### src/rtl/axi_sram_responder_pkg.sv
// Shared definitions for the AXI4 SRAM responder.
// Bus width macros match the ones already used by the DMA master. Localparam
// mirrors of the macros, response and burst codes, the FSM state type and a
// burst legality check are shared by the responder files.

`ifndef ID_WIDTH
`define ID_WIDTH 4
`endif
`ifndef ADDR_WIDTH
`define ADDR_WIDTH 32
`endif
`ifndef DATA_WIDTH
`define DATA_WIDTH 32
`endif
`ifndef LEN_WIDTH
`define LEN_WIDTH 8
`endif
`ifndef SIZE_WIDTH
`define SIZE_WIDTH 3
`endif
`ifndef BURST_WIDTH
`define BURST_WIDTH 2
`endif
`ifndef BRESP_WIDTH
`define BRESP_WIDTH 2
`endif
`ifndef RRESP_WIDTH
`define RRESP_WIDTH 2
`endif

package axi_sram_responder_pkg;

  localparam int unsigned ID_W    = `ID_WIDTH;
  localparam int unsigned ADDR_W  = `ADDR_WIDTH;
  localparam int unsigned DATA_W  = `DATA_WIDTH;
  localparam int unsigned LEN_W   = `LEN_WIDTH;
  localparam int unsigned SIZE_W  = `SIZE_WIDTH;
  localparam int unsigned BURST_W = `BURST_WIDTH;
  localparam int unsigned BRESP_W = `BRESP_WIDTH;
  localparam int unsigned RRESP_W = `RRESP_WIDTH;

  localparam logic [BURST_W-1:0] BURST_INCR  = 2'b01;
  localparam logic [SIZE_W-1:0]  SIZE_WORD   = 3'd2;
  localparam logic [1:0]         RESP_OKAY   = 2'b00;
  localparam logic [1:0]         RESP_SLVERR = 2'b10;

  typedef enum logic [2:0] {
    ST_IDLE,
    ST_WR_DATA,
    ST_WR_RESP,
    ST_RD_REQ,
    ST_RD_DATA
  } axi_rsp_state_e;

  // A burst is refused when it is not full-word INCR or its last word falls
  // outside the SRAM.
  function automatic logic burst_err(input logic [SIZE_W-1:0]  size,
                                     input logic [BURST_W-1:0] burst,
                                     input logic [31:0]        word,
                                     input logic [LEN_W-1:0]   len,
                                     input int unsigned        mem_words);
    return (size != SIZE_WORD) || (burst != BURST_INCR) ||
           ((word + 32'(len)) >= mem_words);
  endfunction

endpackage

### src/rtl/axi_sram_responder_if.sv
// AXI4 bus between the DMA master and the SRAM responder.
// slave modport: responder side (AW/W/AR payload and valids in, readies and
// B/R responses out). master modport: the mirror image.

interface axi_sram_responder_if;
  import axi_sram_responder_pkg::*;

  logic [ID_W-1:0]      awid_s_i;
  logic [ADDR_W-1:0]    awaddr_s_i;
  logic [LEN_W-1:0]     awlen_s_i;
  logic [SIZE_W-1:0]    awsize_s_i;
  logic [BURST_W-1:0]   awburst_s_i;
  logic                 awvalid_s_i;
  logic                 awready_s_o;

  logic [DATA_W-1:0]    wdata_s_i;
  logic [DATA_W/8-1:0]  wstrb_s_i;
  logic                 wlast_s_i;
  logic                 wvalid_s_i;
  logic                 wready_s_o;

  logic [ID_W-1:0]      bid_s_o;
  logic [BRESP_W-1:0]   bresp_s_o;
  logic                 bvalid_s_o;
  logic                 bready_s_i;

  logic [ID_W-1:0]      arid_s_i;
  logic [ADDR_W-1:0]    araddr_s_i;
  logic [LEN_W-1:0]     arlen_s_i;
  logic [SIZE_W-1:0]    arsize_s_i;
  logic [BURST_W-1:0]   arburst_s_i;
  logic                 arvalid_s_i;
  logic                 arready_s_o;

  logic [ID_W-1:0]      rid_s_o;
  logic [DATA_W-1:0]    rdata_s_o;
  logic                 rlast_s_o;
  logic                 rvalid_s_o;
  logic [RRESP_W-1:0]   rresp_s_o;
  logic                 rready_s_i;

  modport slave (
    input  awid_s_i, awaddr_s_i, awlen_s_i, awsize_s_i, awburst_s_i, awvalid_s_i,
    output awready_s_o,
    input  wdata_s_i, wstrb_s_i, wlast_s_i, wvalid_s_i,
    output wready_s_o,
    output bid_s_o, bresp_s_o, bvalid_s_o,
    input  bready_s_i,
    input  arid_s_i, araddr_s_i, arlen_s_i, arsize_s_i, arburst_s_i, arvalid_s_i,
    output arready_s_o,
    output rid_s_o, rdata_s_o, rlast_s_o, rvalid_s_o, rresp_s_o,
    input  rready_s_i
  );

  modport master (
    output awid_s_i, awaddr_s_i, awlen_s_i, awsize_s_i, awburst_s_i, awvalid_s_i,
    input  awready_s_o,
    output wdata_s_i, wstrb_s_i, wlast_s_i, wvalid_s_i,
    input  wready_s_o,
    input  bid_s_o, bresp_s_o, bvalid_s_o,
    output bready_s_i,
    output arid_s_i, araddr_s_i, arlen_s_i, arsize_s_i, arburst_s_i, arvalid_s_i,
    input  arready_s_o,
    input  rid_s_o, rdata_s_o, rlast_s_o, rvalid_s_o, rresp_s_o,
    output rready_s_i
  );

endinterface

### src/rtl/axi_sram_responder_arb.sv
// axi_rsp_arb: 1-bit round-robin arbiter between AW and AR.
// Ports: clk, rst (sync, active-high), en (responder idle), aw_valid,
// ar_valid in; aw_gnt, ar_gnt out (mutually exclusive).
// prio_wr resets to 1 (write first) and flips after every grant.

module axi_rsp_arb (
  input  logic clk,
  input  logic rst,
  input  logic en,
  input  logic aw_valid,
  input  logic ar_valid,
  output logic aw_gnt,
  output logic ar_gnt
);

  logic prio_wr;

  always_comb begin
    aw_gnt = en & aw_valid & (~ar_valid | prio_wr);
    ar_gnt = en & ar_valid & (~aw_valid | ~prio_wr);
  end

  always_ff @(posedge clk) begin
    if (rst) begin
      prio_wr <= 1'b1;
    end else if (aw_gnt | ar_gnt) begin
      prio_wr <= ~prio_wr;
    end
  end

endmodule

### src/rtl/axi_sram_responder.sv
// axi_sram_responder: AXI4 slave serving INCR bursts from a word-organised
// single-port SRAM, one transaction at a time, one SRAM access per beat.
// Ports: clk, rst (sync, active-high); axi (AXI4 slave modport);
// mem_cs_o / mem_addr_o / mem_wdata_o / mem_web_o (active-low byte write
// enables) to the SRAM and mem_rdata_i from it (1-cycle read latency).

module axi_sram_responder
  import axi_sram_responder_pkg::*;
#(
  parameter int unsigned MEM_WORDS = 65536,
  parameter int unsigned AW_MEM    = $clog2(MEM_WORDS)
) (
  input  logic                 clk,
  input  logic                 rst,
  axi_sram_responder_if.slave  axi,
  output logic                 mem_cs_o,
  output logic [AW_MEM-1:0]    mem_addr_o,
  output logic [31:0]          mem_wdata_o,
  output logic [3:0]           mem_web_o,
  input  logic [31:0]          mem_rdata_i
);

  axi_rsp_state_e     state;
  logic [ID_W-1:0]    id_q;
  logic [LEN_W-1:0]   len_q;
  logic [LEN_W-1:0]   beat_q;
  logic [AW_MEM-1:0]  addr_q;
  logic               err_q;
  logic               rd_first;
  logic [DATA_W-1:0]  rdata_q;
  logic [DATA_W-1:0]  rdata_now;
  logic               aw_gnt;
  logic               ar_gnt;
  logic               last_beat;
  logic               mem_we;
  logic               mem_rd;
  logic               unused_addr_bits;

  // Byte offset and bits above the SRAM range take no part in addressing.
  assign unused_addr_bits = ^{axi.awaddr_s_i, axi.araddr_s_i};

  axi_rsp_arb u_arb (
    .clk      (clk),
    .rst      (rst),
    .en       ((state == ST_IDLE) && !rst),
    .aw_valid (axi.awvalid_s_i),
    .ar_valid (axi.arvalid_s_i),
    .aw_gnt   (aw_gnt),
    .ar_gnt   (ar_gnt)
  );

  assign last_beat = (beat_q == len_q);
  assign rdata_now = err_q ? '0 : mem_rdata_i;

  always_ff @(posedge clk) begin
    if (rst) begin
      state    <= ST_IDLE;
      id_q     <= '0;
      len_q    <= '0;
      beat_q   <= '0;
      addr_q   <= '0;
      err_q    <= 1'b0;
      rd_first <= 1'b0;
      rdata_q  <= '0;
    end else begin
      unique case (state)
        ST_IDLE: begin
          if (aw_gnt) begin
            id_q   <= axi.awid_s_i;
            len_q  <= axi.awlen_s_i;
            beat_q <= '0;
            addr_q <= axi.awaddr_s_i[AW_MEM+1:2];
            err_q  <= burst_err(axi.awsize_s_i, axi.awburst_s_i,
                                32'(axi.awaddr_s_i[AW_MEM+1:2]),
                                axi.awlen_s_i, MEM_WORDS);
            state  <= ST_WR_DATA;
          end else if (ar_gnt) begin
            id_q   <= axi.arid_s_i;
            len_q  <= axi.arlen_s_i;
            beat_q <= '0;
            addr_q <= axi.araddr_s_i[AW_MEM+1:2];
            err_q  <= burst_err(axi.arsize_s_i, axi.arburst_s_i,
                                32'(axi.araddr_s_i[AW_MEM+1:2]),
                                axi.arlen_s_i, MEM_WORDS);
            state  <= ST_RD_REQ;
          end
        end
        ST_WR_DATA: begin
          if (axi.wvalid_s_i) begin
            // wlast must coincide with beat len; any disagreement poisons the burst.
            if (axi.wlast_s_i != last_beat) err_q <= 1'b1;
            addr_q <= addr_q + 1'b1;
            beat_q <= beat_q + 1'b1;
            if (last_beat) state <= ST_WR_RESP;
          end
        end
        ST_WR_RESP: begin
          if (axi.bready_s_i) state <= ST_IDLE;
        end
        ST_RD_REQ: begin
          rd_first <= 1'b1;
          state    <= ST_RD_DATA;
        end
        ST_RD_DATA: begin
          if (rd_first) begin
            rd_first <= 1'b0;
            rdata_q  <= rdata_now;
          end
          if (axi.rready_s_i) begin
            if (last_beat) begin
              state <= ST_IDLE;
            end else begin
              addr_q <= addr_q + 1'b1;
              beat_q <= beat_q + 1'b1;
              state  <= ST_RD_REQ;
            end
          end
        end
        default: state <= ST_IDLE;
      endcase
    end
  end

  // SRAM strobes are qualified with rst so a reset cycle never writes.
  always_comb begin
    mem_we      = (state == ST_WR_DATA) && axi.wvalid_s_i && !err_q && !rst;
    mem_rd      = (state == ST_RD_REQ) && !err_q && !rst;
    mem_cs_o    = mem_we | mem_rd;
    mem_addr_o  = addr_q;
    mem_web_o   = mem_we ? ~axi.wstrb_s_i : '1;
    mem_wdata_o = mem_we ? axi.wdata_s_i : '0;
  end

  always_comb begin
    axi.awready_s_o = aw_gnt;
    axi.arready_s_o = ar_gnt;
    axi.wready_s_o  = (state == ST_WR_DATA);
    axi.bvalid_s_o  = (state == ST_WR_RESP);
    axi.bid_s_o     = id_q;
    axi.bresp_s_o   = ((state == ST_WR_RESP) && err_q) ? RESP_SLVERR : RESP_OKAY;
    axi.rvalid_s_o  = (state == ST_RD_DATA);
    axi.rid_s_o     = id_q;
    axi.rlast_s_o   = (state == ST_RD_DATA) && last_beat;
    axi.rresp_s_o   = ((state == ST_RD_DATA) && err_q) ? RESP_SLVERR : RESP_OKAY;
    // SRAM data only becomes valid in the first RD_DATA cycle, so it is passed
    // straight through then and held from the capture register afterwards.
    axi.rdata_s_o   = ((state == ST_RD_DATA) && rd_first) ? rdata_now : rdata_q;
  end

endmodule

### src/flat_wrapper.sv
// flat-port wrapper written by rule: the top's interface ports become plain ports
module axi_sram_responder_flat import axi_sram_responder_pkg::*;
#(
  parameter int unsigned MEM_WORDS = 65536,
  parameter int unsigned AW_MEM    = $clog2(MEM_WORDS)
)
  (clk, rst, mem_cs_o, mem_addr_o, mem_wdata_o, mem_web_o, mem_rdata_i, axi_awid_s_i, axi_awaddr_s_i, axi_awlen_s_i, axi_awsize_s_i, axi_awburst_s_i, axi_awvalid_s_i, axi_awready_s_o, axi_wdata_s_i, axi_wstrb_s_i, axi_wlast_s_i, axi_wvalid_s_i, axi_wready_s_o, axi_bid_s_o, axi_bresp_s_o, axi_bvalid_s_o, axi_bready_s_i, axi_arid_s_i, axi_araddr_s_i, axi_arlen_s_i, axi_arsize_s_i, axi_arburst_s_i, axi_arvalid_s_i, axi_arready_s_o, axi_rid_s_o, axi_rdata_s_o, axi_rlast_s_o, axi_rvalid_s_o, axi_rresp_s_o, axi_rready_s_i);
  axi_sram_responder_if axi_i ();
  input  logic clk;
  input  logic rst;
  output logic mem_cs_o;
  output logic [AW_MEM-1:0] mem_addr_o;
  output logic [31:0] mem_wdata_o;
  output logic [3:0] mem_web_o;
  input  logic [31:0] mem_rdata_i;
  input wire logic [$bits(axi_i.awid_s_i)-1:0] axi_awid_s_i;
  input wire logic [$bits(axi_i.awaddr_s_i)-1:0] axi_awaddr_s_i;
  input wire logic [$bits(axi_i.awlen_s_i)-1:0] axi_awlen_s_i;
  input wire logic [$bits(axi_i.awsize_s_i)-1:0] axi_awsize_s_i;
  input wire logic [$bits(axi_i.awburst_s_i)-1:0] axi_awburst_s_i;
  input wire logic [$bits(axi_i.awvalid_s_i)-1:0] axi_awvalid_s_i;
  output wire logic [$bits(axi_i.awready_s_o)-1:0] axi_awready_s_o;
  input wire logic [$bits(axi_i.wdata_s_i)-1:0] axi_wdata_s_i;
  input wire logic [$bits(axi_i.wstrb_s_i)-1:0] axi_wstrb_s_i;
  input wire logic [$bits(axi_i.wlast_s_i)-1:0] axi_wlast_s_i;
  input wire logic [$bits(axi_i.wvalid_s_i)-1:0] axi_wvalid_s_i;
  output wire logic [$bits(axi_i.wready_s_o)-1:0] axi_wready_s_o;
  output wire logic [$bits(axi_i.bid_s_o)-1:0] axi_bid_s_o;
  output wire logic [$bits(axi_i.bresp_s_o)-1:0] axi_bresp_s_o;
  output wire logic [$bits(axi_i.bvalid_s_o)-1:0] axi_bvalid_s_o;
  input wire logic [$bits(axi_i.bready_s_i)-1:0] axi_bready_s_i;
  input wire logic [$bits(axi_i.arid_s_i)-1:0] axi_arid_s_i;
  input wire logic [$bits(axi_i.araddr_s_i)-1:0] axi_araddr_s_i;
  input wire logic [$bits(axi_i.arlen_s_i)-1:0] axi_arlen_s_i;
  input wire logic [$bits(axi_i.arsize_s_i)-1:0] axi_arsize_s_i;
  input wire logic [$bits(axi_i.arburst_s_i)-1:0] axi_arburst_s_i;
  input wire logic [$bits(axi_i.arvalid_s_i)-1:0] axi_arvalid_s_i;
  output wire logic [$bits(axi_i.arready_s_o)-1:0] axi_arready_s_o;
  output wire logic [$bits(axi_i.rid_s_o)-1:0] axi_rid_s_o;
  output wire logic [$bits(axi_i.rdata_s_o)-1:0] axi_rdata_s_o;
  output wire logic [$bits(axi_i.rlast_s_o)-1:0] axi_rlast_s_o;
  output wire logic [$bits(axi_i.rvalid_s_o)-1:0] axi_rvalid_s_o;
  output wire logic [$bits(axi_i.rresp_s_o)-1:0] axi_rresp_s_o;
  input wire logic [$bits(axi_i.rready_s_i)-1:0] axi_rready_s_i;
  assign axi_i.awid_s_i = axi_awid_s_i;
  assign axi_i.awaddr_s_i = axi_awaddr_s_i;
  assign axi_i.awlen_s_i = axi_awlen_s_i;
  assign axi_i.awsize_s_i = axi_awsize_s_i;
  assign axi_i.awburst_s_i = axi_awburst_s_i;
  assign axi_i.awvalid_s_i = axi_awvalid_s_i;
  assign axi_awready_s_o = axi_i.awready_s_o;
  assign axi_i.wdata_s_i = axi_wdata_s_i;
  assign axi_i.wstrb_s_i = axi_wstrb_s_i;
  assign axi_i.wlast_s_i = axi_wlast_s_i;
  assign axi_i.wvalid_s_i = axi_wvalid_s_i;
  assign axi_wready_s_o = axi_i.wready_s_o;
  assign axi_bid_s_o = axi_i.bid_s_o;
  assign axi_bresp_s_o = axi_i.bresp_s_o;
  assign axi_bvalid_s_o = axi_i.bvalid_s_o;
  assign axi_i.bready_s_i = axi_bready_s_i;
  assign axi_i.arid_s_i = axi_arid_s_i;
  assign axi_i.araddr_s_i = axi_araddr_s_i;
  assign axi_i.arlen_s_i = axi_arlen_s_i;
  assign axi_i.arsize_s_i = axi_arsize_s_i;
  assign axi_i.arburst_s_i = axi_arburst_s_i;
  assign axi_i.arvalid_s_i = axi_arvalid_s_i;
  assign axi_arready_s_o = axi_i.arready_s_o;
  assign axi_rid_s_o = axi_i.rid_s_o;
  assign axi_rdata_s_o = axi_i.rdata_s_o;
  assign axi_rlast_s_o = axi_i.rlast_s_o;
  assign axi_rvalid_s_o = axi_i.rvalid_s_o;
  assign axi_rresp_s_o = axi_i.rresp_s_o;
  assign axi_i.rready_s_i = axi_rready_s_i;
  axi_sram_responder #(.MEM_WORDS(MEM_WORDS), .AW_MEM(AW_MEM)) u_core (.clk(clk), .rst(rst), .axi(axi_i), .mem_cs_o(mem_cs_o), .mem_addr_o(mem_addr_o), .mem_wdata_o(mem_wdata_o), .mem_web_o(mem_web_o), .mem_rdata_i(mem_rdata_i));
endmodule
### config.mk
export PLATFORM = ihp-sg13g2
export DESIGN_NAME = axi_sram_responder_flat
export DESIGN_NICKNAME = d
export VERILOG_FILES = /design/src/rtl/axi_sram_responder_pkg.sv /design/src/rtl/axi_sram_responder_if.sv /design/src/rtl/axi_sram_responder_arb.sv /design/src/rtl/axi_sram_responder.sv /design/src/flat_wrapper.sv
export SDC_FILE = /design/constraint.sdc
export NUM_CORES = 1
export LEC_CHECK = 0
export BUFFER_PORTS_ARGS = -buffer_cell sg13g2_buf_4
export CAP_MARGIN = 20
export CORE_MARGIN = 20
export CORE_UTILIZATION = 35
export CTS_CLUSTER_SIZE = 4
export DETAILED_ROUTE_END_ITERATION = 10
export GPL_TIMING_DRIVEN = 0
export PLACE_DENSITY_LB_ADDON = 0.05
export RECOVER_POWER = 50
export SLEW_MARGIN = 20
export SYNTH_ARGS = -nofsm -noshare
export SYNTH_HDL_FRONTEND = slang
export SYNTH_HIERARCHICAL = 1
export SYNTH_SLANG_ARGS = --single-unit
export TNS_END_PERCENT = 30
### constraint.sdc
create_clock -name clk -period 4.1 [get_ports clk]
set_input_delay 0.41 -clock clk [delete_from_list [all_inputs] [get_ports clk]]
set_output_delay 0.41 -clock clk [all_outputs]
set_load 0.005 [all_outputs]
Word-level counts from Yosys, hierarchy flattened:

Index checks and enable logic that the tools add are counted.

* input port bits: 174
* output and inout bits: 103
* register bits: 74

* muxes and demuxes: 36
* order comparisons: 2
* reductions and logical operators: 26
* add/subtract/negate cells: 4
* eq/ne operators: 17
* bitwise gates (word level): 12

Operators by type and width (count)
* $mux W32: 3
* $mux W16: 5
* $ge A32 B17 Y1 const B: 2
* $mux W8: 7
* $pmux W16 S3: 1
* $add A16 B8 Y17: 2
* $pmux W8 S3: 1
* $mux W3: 6
* $add A16 B1 Y16 const B: 1
* $pmux W3 S5: 1
* $mux W4: 3
* $ne A2 B1 Y1 const B: 6
* $logic_and A1 B1 Y1: 10
* $reduce_and A5 Y1: 2
* $add A8 B1 Y8 const B: 1
* $eq A8 B8 Y1: 1
* $eq A3 B2 Y1 const B: 2
* $mux W2: 3
* $ne A3 B2 Y1 const B: 2
* $reduce_bool A2 Y1: 3
* $and A1 B1 Y1: 4
* $logic_or A1 B1 Y1: 4
* $mux W1: 4
* $ne A2 B2 Y1 const B: 2
* 13 further kinds: 21

Logic depth before layout (Yosys ltp):

Gate-level depths: netlist (run 1).

* word-level depth: 7
* depth in mapped cells: 17
* depth with buffers taken out: 10

Hierarchy:

Netlist (run 1), hierarchy kept.

By module, submodules not included
* axi_sram_responder: seq. area each 3576.2 sq um, times used 1, area an instance 9000.9 sq um, cells each 634
* axi_rsp_arb: seq. area each 49.0 sq um, times used 1, area an instance 139.7 sq um, cells each 11

Least setup slack after synthesis (run 1):

No wires, ideal clock.

* path kind: input -> register
* from: input rst
* to: register u_core.addr_q[0] (netlist: u_core/mem_addr_o[0])
* cell stages on the path: 16
* setup time: 126 ps
* buffers on the path: 6
* arrival time: 1824 ps
* slack: 2149 ps
* required time: 3974 ps
* cell sequence: buf_1 -> or2_1 -> nor2b_1 -> nand2_1 -> a21oi_1 -> buf_4 -> nor2_1 -> or4_1 -> buf_2 -> and2_1 -> buf_4 -> nor2_2 -> buf_8 -> buf_16 -> nand3_1 -> a21oi_1

* longest elaborated chain between the ends: 6

Ends and longest elaborated chain
* from (decl): RTL line flat_wrapper.sv:10 `input logic rst;`
* $logic_not A1 Y1 *: RTL line axi_sram_responder.sv:45 `.en ((state == ST_IDLE) && !rst),`
* $logic_and A1 B1 Y1 *: RTL line axi_sram_responder.sv:45
* $and A1 B1 Y1 * (2 in series): RTL line axi_sram_responder_arb.sv:19 `aw_gnt = en & aw_valid & (~ar_valid | prio_wr);`
* named net axi_awready_s_o: RTL line flat_wrapper.sv:22 `output wire logic [$bits(axi_i.awready_s_o)-1:0] axi_awready_s_o;`
* $ne A3 B3 Y1 (no line) or $mux W16 (tied branches)
* $reduce_and A5 Y1 (no line) or $pmux W16 S3 (tied branches)
* to (signal assigned): RTL line axi_sram_responder.sv:72 `addr_q <= axi.awaddr_s_i[AW_MEM+1:2];`
* to (signal assigned): RTL line axi_sram_responder.sv:81 `addr_q <= axi.araddr_s_i[AW_MEM+1:2];`
* to (signal assigned): RTL line axi_sram_responder.sv:92 `addr_q <= addr_q + 1'b1;`
* to (decl): RTL line axi_sram_responder.sv:27 `logic [AW_MEM-1:0] addr_q;`

Mark *: on every way through the listed nets, which the timed path passes. The rest lies on a longest branch.
A chain may end at the register's enable or synchronous reset.

Final worst setup path (run 1):

* from: register u_core.state[0]
* to: register u_core.addr_q[0] (netlist: u_core/mem_addr_o[0])

* longest elaborated chain between the ends: 6

Ends and longest elaborated chain
* from (decl): RTL line axi_sram_responder.sv:23 `axi_rsp_state_e state;`
* from (signal assigned): RTL line axi_sram_responder.sv:57 `state <= ST_IDLE;`
* from (signal assigned): RTL line axi_sram_responder.sv:76 `state <= ST_WR_DATA;`
* from (signal assigned): RTL line axi_sram_responder.sv:85 `state <= ST_RD_REQ;`
* $logic_not A3 Y1: RTL line axi_sram_responder.sv:45, axi_sram_responder.sv:66
* $logic_and A1 B1 Y1: RTL line axi_sram_responder.sv:45
* $and A1 B1 Y1, on equally long branches (2 in series): RTL line axi_sram_responder_arb.sv:19, axi_sram_responder_arb.sv:20
* $ne A3 B3 Y1 (no line) or $mux W16 (tied branches)
* $reduce_and A5 Y1 (no line) or $pmux W16 S3 (tied branches)

Parallel ways exist; a longest one is shown, timed or not.

==> results.py, run 1 <==
metrics = {
    "floorplan": {
        "die_area_sq_um": 40600,
        "die_y_microns": 202,
        "io_pins": 277,
        "row_count": 42,
        "taps": 0,
        "coreArea_sq_um": 25600,
        "start_util_pct": 35.7,
        "die_w_microns": 202,
    },
    "sta": {
        "fin_worst_skew_ps": 7.62,
        "fin_setup_tns_ps": 0,
        "setup-violations-final": 0,
        "slew_violations": 0,
        "slew_headroom_pct": 72.4,
        "post-route-period-util_pct": 72.3,
        "setup_ws_ps": 1140,
        "tightest_slew_ps": 691,
        "finalCriticalPeriod_ps": 2960,
        "drv_fanout": 1,
        "max_freq_mhz": 337,
        "rsz0062_at_grt": "no",
        "hold_viol": 0,
    },
    "route": {
        "vias": 5450,
        "ant_nets": 0,
        "drt_wl_total_microns": 28400,
        "drc_errors": 0,
        "drt_iter0_drc": 268,
        "drt_first_pass_iters": 6,
        "post_drt_wl_per_cell_microns": 27.9,
        "via_per_inst": 5.34,
    },
    "setup_path": {
        "startpoint": "u_core/state[0]",
        "worstPathArrival_ps": 3130,
        "crit_path_end": "u_core/mem_addr_o[0]",
        "rrSetupSlack_ps": 1140,
        "critPathLaunchType": "flip-flop",
        "cp-end-kind": "flip-flop",
        "cp.required_ps": 4270,
        "rr_worst_depth": 20,
        "regToRegStartpoint": "u_core/state[0]",
        "crit_type": "flip-flop to flip-flop",
        "path_max_fanout": 8,
        "r2r_end": "u_core/mem_addr_o[0]",
    },
    "place": {
        "place.port_buffers": 242,
        "place_congestion": 0.617,
        "hpwl_microns": 24300,
        "placed_area_sq_um": 13500,
        "place_ws_ps": 1280,
    },
    "grt": {
        "grt_max_degree": 17,
        "grt_pass1_vias": 5560,
        "grt_pass1_wl_microns": 41700,
        "antenna_found_initial": 0,
        "grt_usage_pct": 9.23,
        "grt.overflow.total": 0,
    },
    "power_and_ir_drop": {
        "power_leakage_nw": 807,
        "ir_drop_mv": 3.07,
        "p_per_area_nw_per_um2": 218,
        "finalPower_w": 0.00309,
    },
    "finish": {
        "multi_input_area_sq_um": 4790,
        "final_util_pct": 55.3,
        "fillers": 1518,
        "nNetsFinal": 1190,
        "drive_above_1_share_pct": 23.7,
        "post-route-cell-area_sq_um": 14200,
        "area_growth_pct": 54.9,
        "ff_latch_area_sq_um": 3630,
        "antenna_cells": 0,
    },
    "synth": {
        "yosysSeqAreaShare_pct": 39.7,
        "synth_cells": 645,
        "syn_area_sq_um": 9140,
        "yosys.cell_types.count": 39,
        "synth.avg_cell_area_sq_um": 14.2,
        "yosysWarnings": 5,
        "synth_seq_cells": 74,
    },
    "min_path": {
        "min-delay-start": "u_core/rd_first",
        "min_path_type": "flip-flop to flip-flop",
        "min_path_cells": 2,
    },
    "clock_network": {
        "cts-resized-gates": 0,
        "tritoncts": "done",
        "post-cts-setup-buffers": 0,
        "cts_hold_buf": 0,
        "clock_latency_ps": 300,
        "root_buffer": "buf_8",
        "htreeDepth": 4,
        "cts.path.max_buffers": 2,
        "numCtsBuffers": 17,
        "path_clk_slew_ps": 30,
        "clock-sinks": 74,
    },
    "run_status": {
        "violations": "fanout limit",
        "status": "finished, violations left",
    },
    "flow_run": {
        "cap_viol_max_count": 0,
    },
}
## cell families after synthesis
kind of cell	Yosys count	share of synthesized area, %
muxes	23	4.59
buffers and inverters	71	7.54
other	3	0.238
xor gates and xnor gates	14	2.22
DFF	74	39.7
and+or+nand+nor	337	32.8
AOI/OAI and AO/OA	123	12.9
## final cells by class
type                            count  area share (%)
Buffer                             54            3.91
Clock buffer                       17            5.29
Clock inverter                      6           0.231
Inverter                           17           0.743
Multi-Input combinational cell    497            33.8
Sequential cell                    74            25.6
Tie cell                           76            3.89
Timing Repair Buffer              279            26.5
## per-layer routing
metal	track usage (%)	wire length (microns)
Metal5	0	0
Metal4	0.540	660
Metal3	15.0	12800
Metal2	22.2	15000
## cells in the final DEF, fill, tap and decap left out, drive strengths merged
cell type      n
a21o           9
a21oi         41
a221oi         3
a22oi          9
and2          46
and3           3
and4           2
buf          311
dfrbpq        74
dlygate4sd2   39
inv           23
mux2          23
nand2         58
nand2b        43
nand3         12
nand3b         4
nand4         12
nor2          61
nor2b         38
nor3          32
nor4          16
o21ai         61
or2            7
or3            2
or4            1
tiehi         74
tielo          2
xnor2          4
xor2          10
## where the power goes
part	total [W]	switching, W	internal (W)
sequential	0.00121	0.0000632	0.00115
clock	0.000849	0.000260	0.000588
combinational	0.00103	0.000500	0.000529
## synthesized netlist by cell type (all sizes together)
master	count	area, sq um
a21o	9	114
o21ai	61	553
nor4	16	218
nor3	32	298
and2	46	417
buf	54	584
and3	3	38.1
a21oi	41	372
nand2b	43	390
nand3b	4	50.8
and4	2	30.8
tielo	1	7.26
nor2b	38	345
nand4	12	131
nand3	12	109
xor2	10	145
tiehi	2	14.5
xnor2	4	58.1
a221oi	3	43.5
or2	7	63.5
or4	1	14.5
a22oi	9	97.6
dfrbpq	74	3630
nor2	61	446
or3	2	25.4
inv	17	105
nand2	58	425
mux2	23	419
## worst max-delay path: stages (launching register included)
cell and delay, ps:
dfrbpq_1 160, buf_1 90, dlygate4sd2_1 250, buf_1 140, nor2_1 120, nor2b_1 190, nand2_1 80, a21oi_1 90
buf_1 180, nor2_1 100, or4_1 170, buf_1 130, and2_1 100, buf_4 100, nor2_2 70, buf_8 80
buf_1 240, buf_16 140, buf_1 180, nand3_1 110, a21oi_1 90
## registers in the layout, summed over array words and instances, names as in the netlist
register,cells
u_core/rdata_q,32
u_core/len_q,8
u_core/u_arb/prio_wr,1
u_core/rd_first,1
u_core/state,3
u_core/axi.bid_s_o,4
u_core/beat_q,8
u_core/err_q,1
u_core/mem_addr_o,16
## worst min-delay path by stage
| stage | endpoint | slack, ps |
|---|---|---|
| floorplan | u_core/rd_first | 290 |
| global placement | u_core/rd_first | 310 |
| detailed placement | u_core/rd_first | 310 |
| CTS | u_core/rd_first | 320 |
| global route | u_core/rd_first | 340 |
| finish | u_core/rd_first | 320 |
## through the flow
stage	hold WS, ps	cells
final	316	1020
after floorplan	289	718
after detailed placement	311	997
after global placement	306	960
after CTS	321	1020
after global routing	338	1020
Note: power is estimated with default switching activity, not from simulation.
==> inputs of run 2 (changes only) <==
- ABC_AREA: unset -> 1
- clock period: 4.1 -> 2.87 ns (I/O delays scaled with it)
==> run 2 against run 1 <==
Compared with the run above: the flow still finishes with violations (fanout limit); clock power rose by 40%; flip-flop and latch count did not move; global-route usage grew 0.34 points; largest cell class unchanged.
==> results.py, run 2 <==
metrics = {
    "run_status": {
        "status": "finished, violations left",
        "violations": "fanout limit",
    },
    "sta": {
        "setup-violations-final": 0,
        "drv_fanout": 1,
        "slew_headroom_pct": 79.7,
        "fin_setup_tns_ps": 0,
        "fin_worst_skew_ps": 4.69,
        "hold_viol": 0,
        "slew_violations": 0,
        "finalCriticalPeriod_ps": 2550,
        "post-route-period-util_pct": 89.0,
        "max_freq_mhz": 392,
        "rsz0062_at_grt": "no",
        "tightest_slew_ps": 509,
        "fin_hold_ws_ps": 189,
    },
    "setup_path": {
        "worstPathArrival_ps": 2700,
        "cp-end-kind": "flip-flop",
        "critPathTopFamily": "buffers and inverters",
        "path_buf_inv": 12,
        "rrSetupSlack_ps": 420,
        "path_cells": "buf_4, buf_1, buf_1, buf_1, buf_2, nor2_1, nand2_2, a21oi_1, buf_2, nor2_1, nor2_1, buf_1, buf_1, inv_1, nand2_1, inv_1, buf_2, buf_1, a221oi_1",
        "critPathLaunchType": "primary input",
        "rr_worst_depth": 16,
        "slowest_delay_ps": 180,
        "slowest_stage": "inv_1",
        "path_max_fanout": 8,
        "regToRegStartpoint": "u_core/state[2]",
        "cp.required_ps": 3020,
        "crit_path_frequent_cell": "buf_1",
        "r2r_end": "u_core/mem_addr_o[0]",
        "crit_type": "primary input to flip-flop",
    },
    "route": {
        "post_drt_wl_per_cell_microns": 27.0,
        "ant_nets": 0,
        "drt_first_pass_iters": 4,
        "drt_iter0_drc": 214,
        "drc_errors": 0,
        "via_per_inst": 5.24,
        "vias": 5383,
        "drt_wl_total_microns": 27700,
    },
    "finish": {
        "final_cell_mix": "buf_4 (195), nand2_1 (129), a21oi_1 (91)",
        "largest_register_ffs": 32,
        "ff_latch_area_sq_um": 3630,
        "antenna_cells": 0,
        "largest_register": "u_core/rdata_q",
        "nNetsFinal": 1197,
        "drive_above_1_share_pct": 22.1,
        "area_growth_pct": 58.7,
        "multi_input_area_sq_um": 4260,
        "layout_commonest_cell": "buf_4",
        "fillers": 1380,
    },
    "synth": {
        "yosysSeqAreaShare_pct": 42.4,
        "yosysWarnings": 5,
        "yosys.cell_types.count": 32,
        "synth_most_common_cell": "nand2_1",
        "yosysTopAreaCell": "dfrbpq_1",
        "synth.avg_cell_area_sq_um": 13.1,
        "synth_seq_cells": 74,
        "synth_cells": 655,
        "syn_area_sq_um": 8560,
        "ys_top_cells_by_count": "nand2_1 (128), a21oi_1 (91), dfrbpq_1 (74)",
        "synth_top_area_share_pct": 42.4,
        "synth_top_flop_cell": "dfrbpq_1",
        "synthTopCellsByArea": "dfrbpq_1 (42%), nand2_1 (11%), a21oi_1 (9.6%)",
    },
    "clock_network": {
        "root_buffer": "buf_8",
        "cts_hold_buf": 0,
        "numCtsBuffers": 17,
        "cts.path.max_buffers": 2,
        "post-cts-setup-buffers": 0,
        "htreeDepth": 4,
        "path_clk_slew_ps": 30,
        "tritoncts": "done",
        "clock_latency_ps": 290,
        "clock-sinks": 74,
    },
    "floorplan": {
        "row_count": 40,
        "start_util_pct": 36.3,
        "io_pins": 277,
        "taps": 0,
        "die_y_microns": 196,
        "coreArea_sq_um": 23600,
        "die_w_microns": 196,
        "die_area_sq_um": 38600,
    },
    "grt": {
        "grt_usage_pct": 9.57,
        "grt_max_degree": 17,
        "grt_pass1_vias": 5581,
        "grt.overflow.total": 0,
        "grt_pass1_wl_microns": 41100,
        "antenna_found_initial": 0,
    },
    "place": {
        "place_congestion": 0.647,
        "place.port_buffers": 242,
        "hpwl_microns": 23800,
    },
    "power_and_ir_drop": {
        "ir_drop_mv": 9.71,
        "power_leakage_nw": 709,
        "p_per_area_nw_per_um2": 303,
    },
    "min_path": {
        "min_path_type": "primary input to flip-flop",
        "whs_endpoint": "u_core/rdata_q[5]",
        "min_path_cells": 3,
        "min-delay-start": "mem_rdata_i[5]",
    },
    "flow_run": {
        "cap_viol_max_count": 0,
    },
}
-- run 2: power by group --
part | internal, W | switching, W | total [W]
registers | 0.00164 | 0.0000966 | 0.00174
logic | 0.000522 | 0.000661 | 0.00118
clock network | 0.000839 | 0.000353 | 0.00119
-- run 2: worst max path at each step --
stage | start | end | depth (start not counted)
4_1_cts | rst | u_core/mem_addr_o[0] | 19
5_1_grt | rst | u_core/mem_addr_o[10] | 19
3_5_place_dp | rst | u_core/mem_addr_o[0] | 19
2_1_floorplan | rst | u_core/beat_q[3] | 18
6_report | rst | u_core/mem_addr_o[0] | 19
3_3_place_gp | rst | u_core/mem_addr_o[0] | 17
-- run 2: logic make-up (layout without fill, tap and decap cells) --
kind of cell / count (synthesis) / in the layout / synth area share, %
other: 3 / 76 / 0.254
AND/OR/NAND/NOR: 307 / 307 / 30.0
buffers and inverters: 98 / 397 / 7.36
flip-flops: 74 / 74 / 42.4
XOR/XNOR: 13 / 13 / 2.21
AO/OA/AOI/OAI: 158 / 158 / 17.4
multiplexers: 2 / 2 / 0.445
-- run 2: final cells by class --
cell class / count / area share, %
timing repair buffer: 276 / 27.4
clock buffer: 17 / 5.52
tie: 76 / 4.06
inverter: 55 / 2.23
multi-input combinational: 480 / 31.4
clock inverter: 6 / 0.241
buffer: 43 / 2.42
sequential: 74 / 26.7
-- run 2: per-stage QoR --
| step | util, % | cells | cell area, sq um | total power (W) | worst slack [ps] |
|---|---|---|---|---|---|
| 3_3_place_gp | 53.4 | 970 | 12600 | 0.00294 | 183 |
| 3_5_place_dp | 54.5 | 1004 | 12800 | 0.00300 | -213 |
| 2_1_floorplan | - | 728 | 9090 | 0.00237 | 924 |
| 4_1_cts | 57.8 | 1027 | 13600 | 0.00420 | 77.8 |
| 5_1_grt | 57.6 | 1027 | 13600 | 0.00434 | 58.1 |
| 6_report | 57.6 | 1027 | 13600 | 0.00412 | 317 |
-- run 2: tightest hold or removal path, stage by stage --
cell and delay, ps:
buf_4 60, nand3_1 50, a21oi_1 50
-- run 2: timing repair --
action,CTS,global route
hold endpoints to repair,0,0
endpoints found under the setup margin,0,19
gates resized for setup,0,2
-- run 2: per-layer routing --
metal | up-vias | GRT usage, % | wire length (microns)
Metal2 | 2461 | 23.9 | 14800
Metal3 | 33 | 15.4 | 12600
Metal1 | 2889 | - | -
Metal5 | - | 0 | 0
Metal4 | 0 | 0 | 291
==> inputs of run 3 (changes only) <==
- CAP_MARGIN: 20 -> 15
- MAX_ROUTING_LAYER: unset -> Metal4
==> run 3 against run 2 <==
Compared with the run above: the run still ends with fanout limit unresolved; via count decreased by 0.91%; register-to-register slack about the same; non-clock buffer count is the same; combinational power hardly changed; clock power hardly changed; routed wire length rose by 0.30%.
==> results.py, run 3 (same netlist as run 2, synthesis figures left out) <==
metrics = {
    "power_and_ir_drop": {
        "power_frac_seq_pct": 42.3,
        "netSwitchingPower_w": 0.00111,
        "clockPowerShare_pct": 29.1,
        "p_per_area_nw_per_um2": 303,
        "ir_drop_mv": 9.71,
        "combPwrFrac_pct": 28.7,
        "power_leakage_nw": 709,
        "p_sw_share_pct": 27.0,
        "intPower_w": 0.00301,
    },
    "route": {
        "post_drt_wl_per_cell_microns": 27.1,
        "via_per_inst": 5.19,
        "vias": 5334,
        "drt_iter0_drc": 233,
        "drt_wl_total_microns": 27800,
        "drc_errors": 0,
        "top_layer": "Metal4",
        "dr_wl_metal3_microns": 12600,
        "ant_nets": 0,
        "drt_first_pass_iters": 4,
        "drt-metal2-wl_microns": 15000,
        "wl_metal4_microns": 261,
    },
    "clock_network": {
        "numCtsBuffers": 17,
        "clock_latency_ps": 300,
        "post-cts-setup-buffers": 0,
        "clock-sinks": 74,
        "root_buffer": "buf_8",
        "path_clk_slew_ps": 30,
        "cts.path.max_buffers": 2,
        "tritoncts": "done",
        "htreeDepth": 4,
    },
    "finish": {
        "layout_commonest_cell": "buf_4",
        "fin_cells": 1027,
        "fillers": 1380,
        "largest_register_ffs": 32,
        "largest_register": "u_core/rdata_q",
        "area_growth_pct": 58.7,
        "antenna_cells": 0,
        "drive_above_1_share_pct": 22.1,
        "nNetsFinal": 1197,
        "final_cell_mix": "buf_4 (195), nand2_1 (129), a21oi_1 (91)",
    },
    "setup_path": {
        "crit_path_end": "u_core/mem_addr_o[0]",
        "worst-path-stages": 19,
        "crit_type": "primary input to flip-flop",
        "critPathTopFamily": "buffers and inverters",
        "slowest_delay_ps": 180,
        "path_max_fanout": 8,
        "slowest_stage": "buf_1",
        "critPathLaunchType": "primary input",
        "cp.required_ps": 3020,
        "rr_worst_depth": 16,
        "worstPathArrival_ps": 2710,
        "rrSetupSlack_ps": 420,
        "crit_path_frequent_cell": "buf_1",
        "r2r_end": "u_core/mem_addr_o[0]",
        "regToRegStartpoint": "u_core/state[2]",
        "cp-end-kind": "flip-flop",
        "path_cells": "buf_4, buf_1, buf_1, buf_1, buf_2, nor2_1, nand2_2, a21oi_1, buf_2, nor2_1, nor2_1, buf_1, buf_1, inv_1, nand2_1, inv_1, buf_2, buf_1, a221oi_1",
        "path_buf_inv": 12,
        "startpoint": "rst",
    },
    "grt": {
        "grt_pass1_vias": 5652,
        "grt.overflow.total": 0,
        "grt_pass1_wl_microns": 41200,
        "grt_usage_pct": 13.3,
        "grt_max_degree": 17,
        "antenna_found_initial": 0,
    },
    "place": {
        "place.port_buffers": 242,
        "dp.cells": 1004,
        "place_congestion": 0.816,
        "hpwl_microns": 23800,
        "place_ws_ps": -213,
    },
    "sta": {
        "finalCriticalPeriod_ps": 2560,
        "hold_viol": 0,
        "slew_violations": 0,
        "max_freq_mhz": 391,
        "tightest_slew_ps": 509,
        "setup_ws_ps": 312,
        "fin_worst_skew_ps": 5.41,
        "post-route-period-util_pct": 89.1,
        "fin_hold_ws_ps": 188,
        "setup-violations-final": 0,
        "slew_headroom_pct": 79.7,
        "rsz0062_at_grt": "no",
        "drv_fanout": 1,
    },
    "floorplan": {
        "start_util_pct": 36.3,
        "die_w_microns": 196,
        "die_area_sq_um": 38600,
        "coreArea_sq_um": 23600,
        "row_count": 40,
        "die_y_microns": 196,
        "io_pins": 277,
        "taps": 0,
    },
    "run_status": {
        "violations": "fanout limit",
        "status": "finished, violations left",
    },
    "flow_run": {
        "cap_viol_max_count": 0,
    },
    "min_path": {
        "min_path_type": "primary input to flip-flop",
    },
}
run 3: area by class of cell:
cell class	count	area [sq um]	share of cell area (%)
clock buffer	17	749	5.52
inverter	55	303	2.23
clock inverter	6	32.7	0.241
tie	76	552	4.06
multi-input combinational	480	4260	31.4
timing repair buffer	276	3720	27.4
buffer	43	328	2.42
sequential	74	3630	26.7
run 3: stage by stage:
| step | power [W] | utilization, % | TNS (ps) | instance area [sq um] |
|---|---|---|---|---|
| after floorplan | 0.00237 | - | 0 | 9090 |
| after detailed placement | 0.00300 | 54.5 | -3120 | 12800 |
| after CTS | 0.00420 | 57.8 | 0 | 13600 |
| after global placement | 0.00294 | 53.4 | 0 | 12600 |
| after global routing | 0.00434 | 57.6 | 0 | 13600 |
| final | 0.00412 | 57.6 | 0 | 13600 |
run 3: worst min-delay path, stage by stage:
cell	delay [ps]
buf_4	60
nand3_1	50
a21oi_1	50
run 3: how the worst min path moves through the flow:
stage,start,endpoint,depth (start not counted)
detailed placement,u_core/rd_first,u_core/rd_first,2
CTS,mem_rdata_i[1],u_core/rdata_q[1],3
floorplan,u_core/rd_first,u_core/rd_first,2
global placement,u_core/rdata_q[3],u_core/rdata_q[3],2
global route,mem_rdata_i[19],u_core/rdata_q[19],3
finish,mem_rdata_i[5],u_core/rdata_q[5],3
run 3: routing by layer:
| layer | global-route usage (%) | up-vias |
|---|---|---|
| Metal1 | - | 2888 |
| Metal2 | 24.0 | 2411 |
| Metal3 | 15.4 | 35 |
| Metal4 | 0 | 0 |
| Metal5 | - | - |
run 3: power groups by stage:
| stage | registers (W) | clock network (W) | logic [W] |
|---|---|---|---|
| floorplan | 0.00173 | 0 | 0.000632 |
| global placement | 0.00176 | 0 | 0.00118 |
| detailed placement | 0.00177 | 0 | 0.00123 |
| CTS | 0.00175 | 0.00121 | 0.00124 |
| global route | 0.00176 | 0.00126 | 0.00132 |
| finish | 0.00174 | 0.00120 | 0.00118 |
run 3: repair_timing:
item	in CTS	in global routing
hold buffers	0	0
setup endpoints to repair	0	19
gates resized for setup	0	2
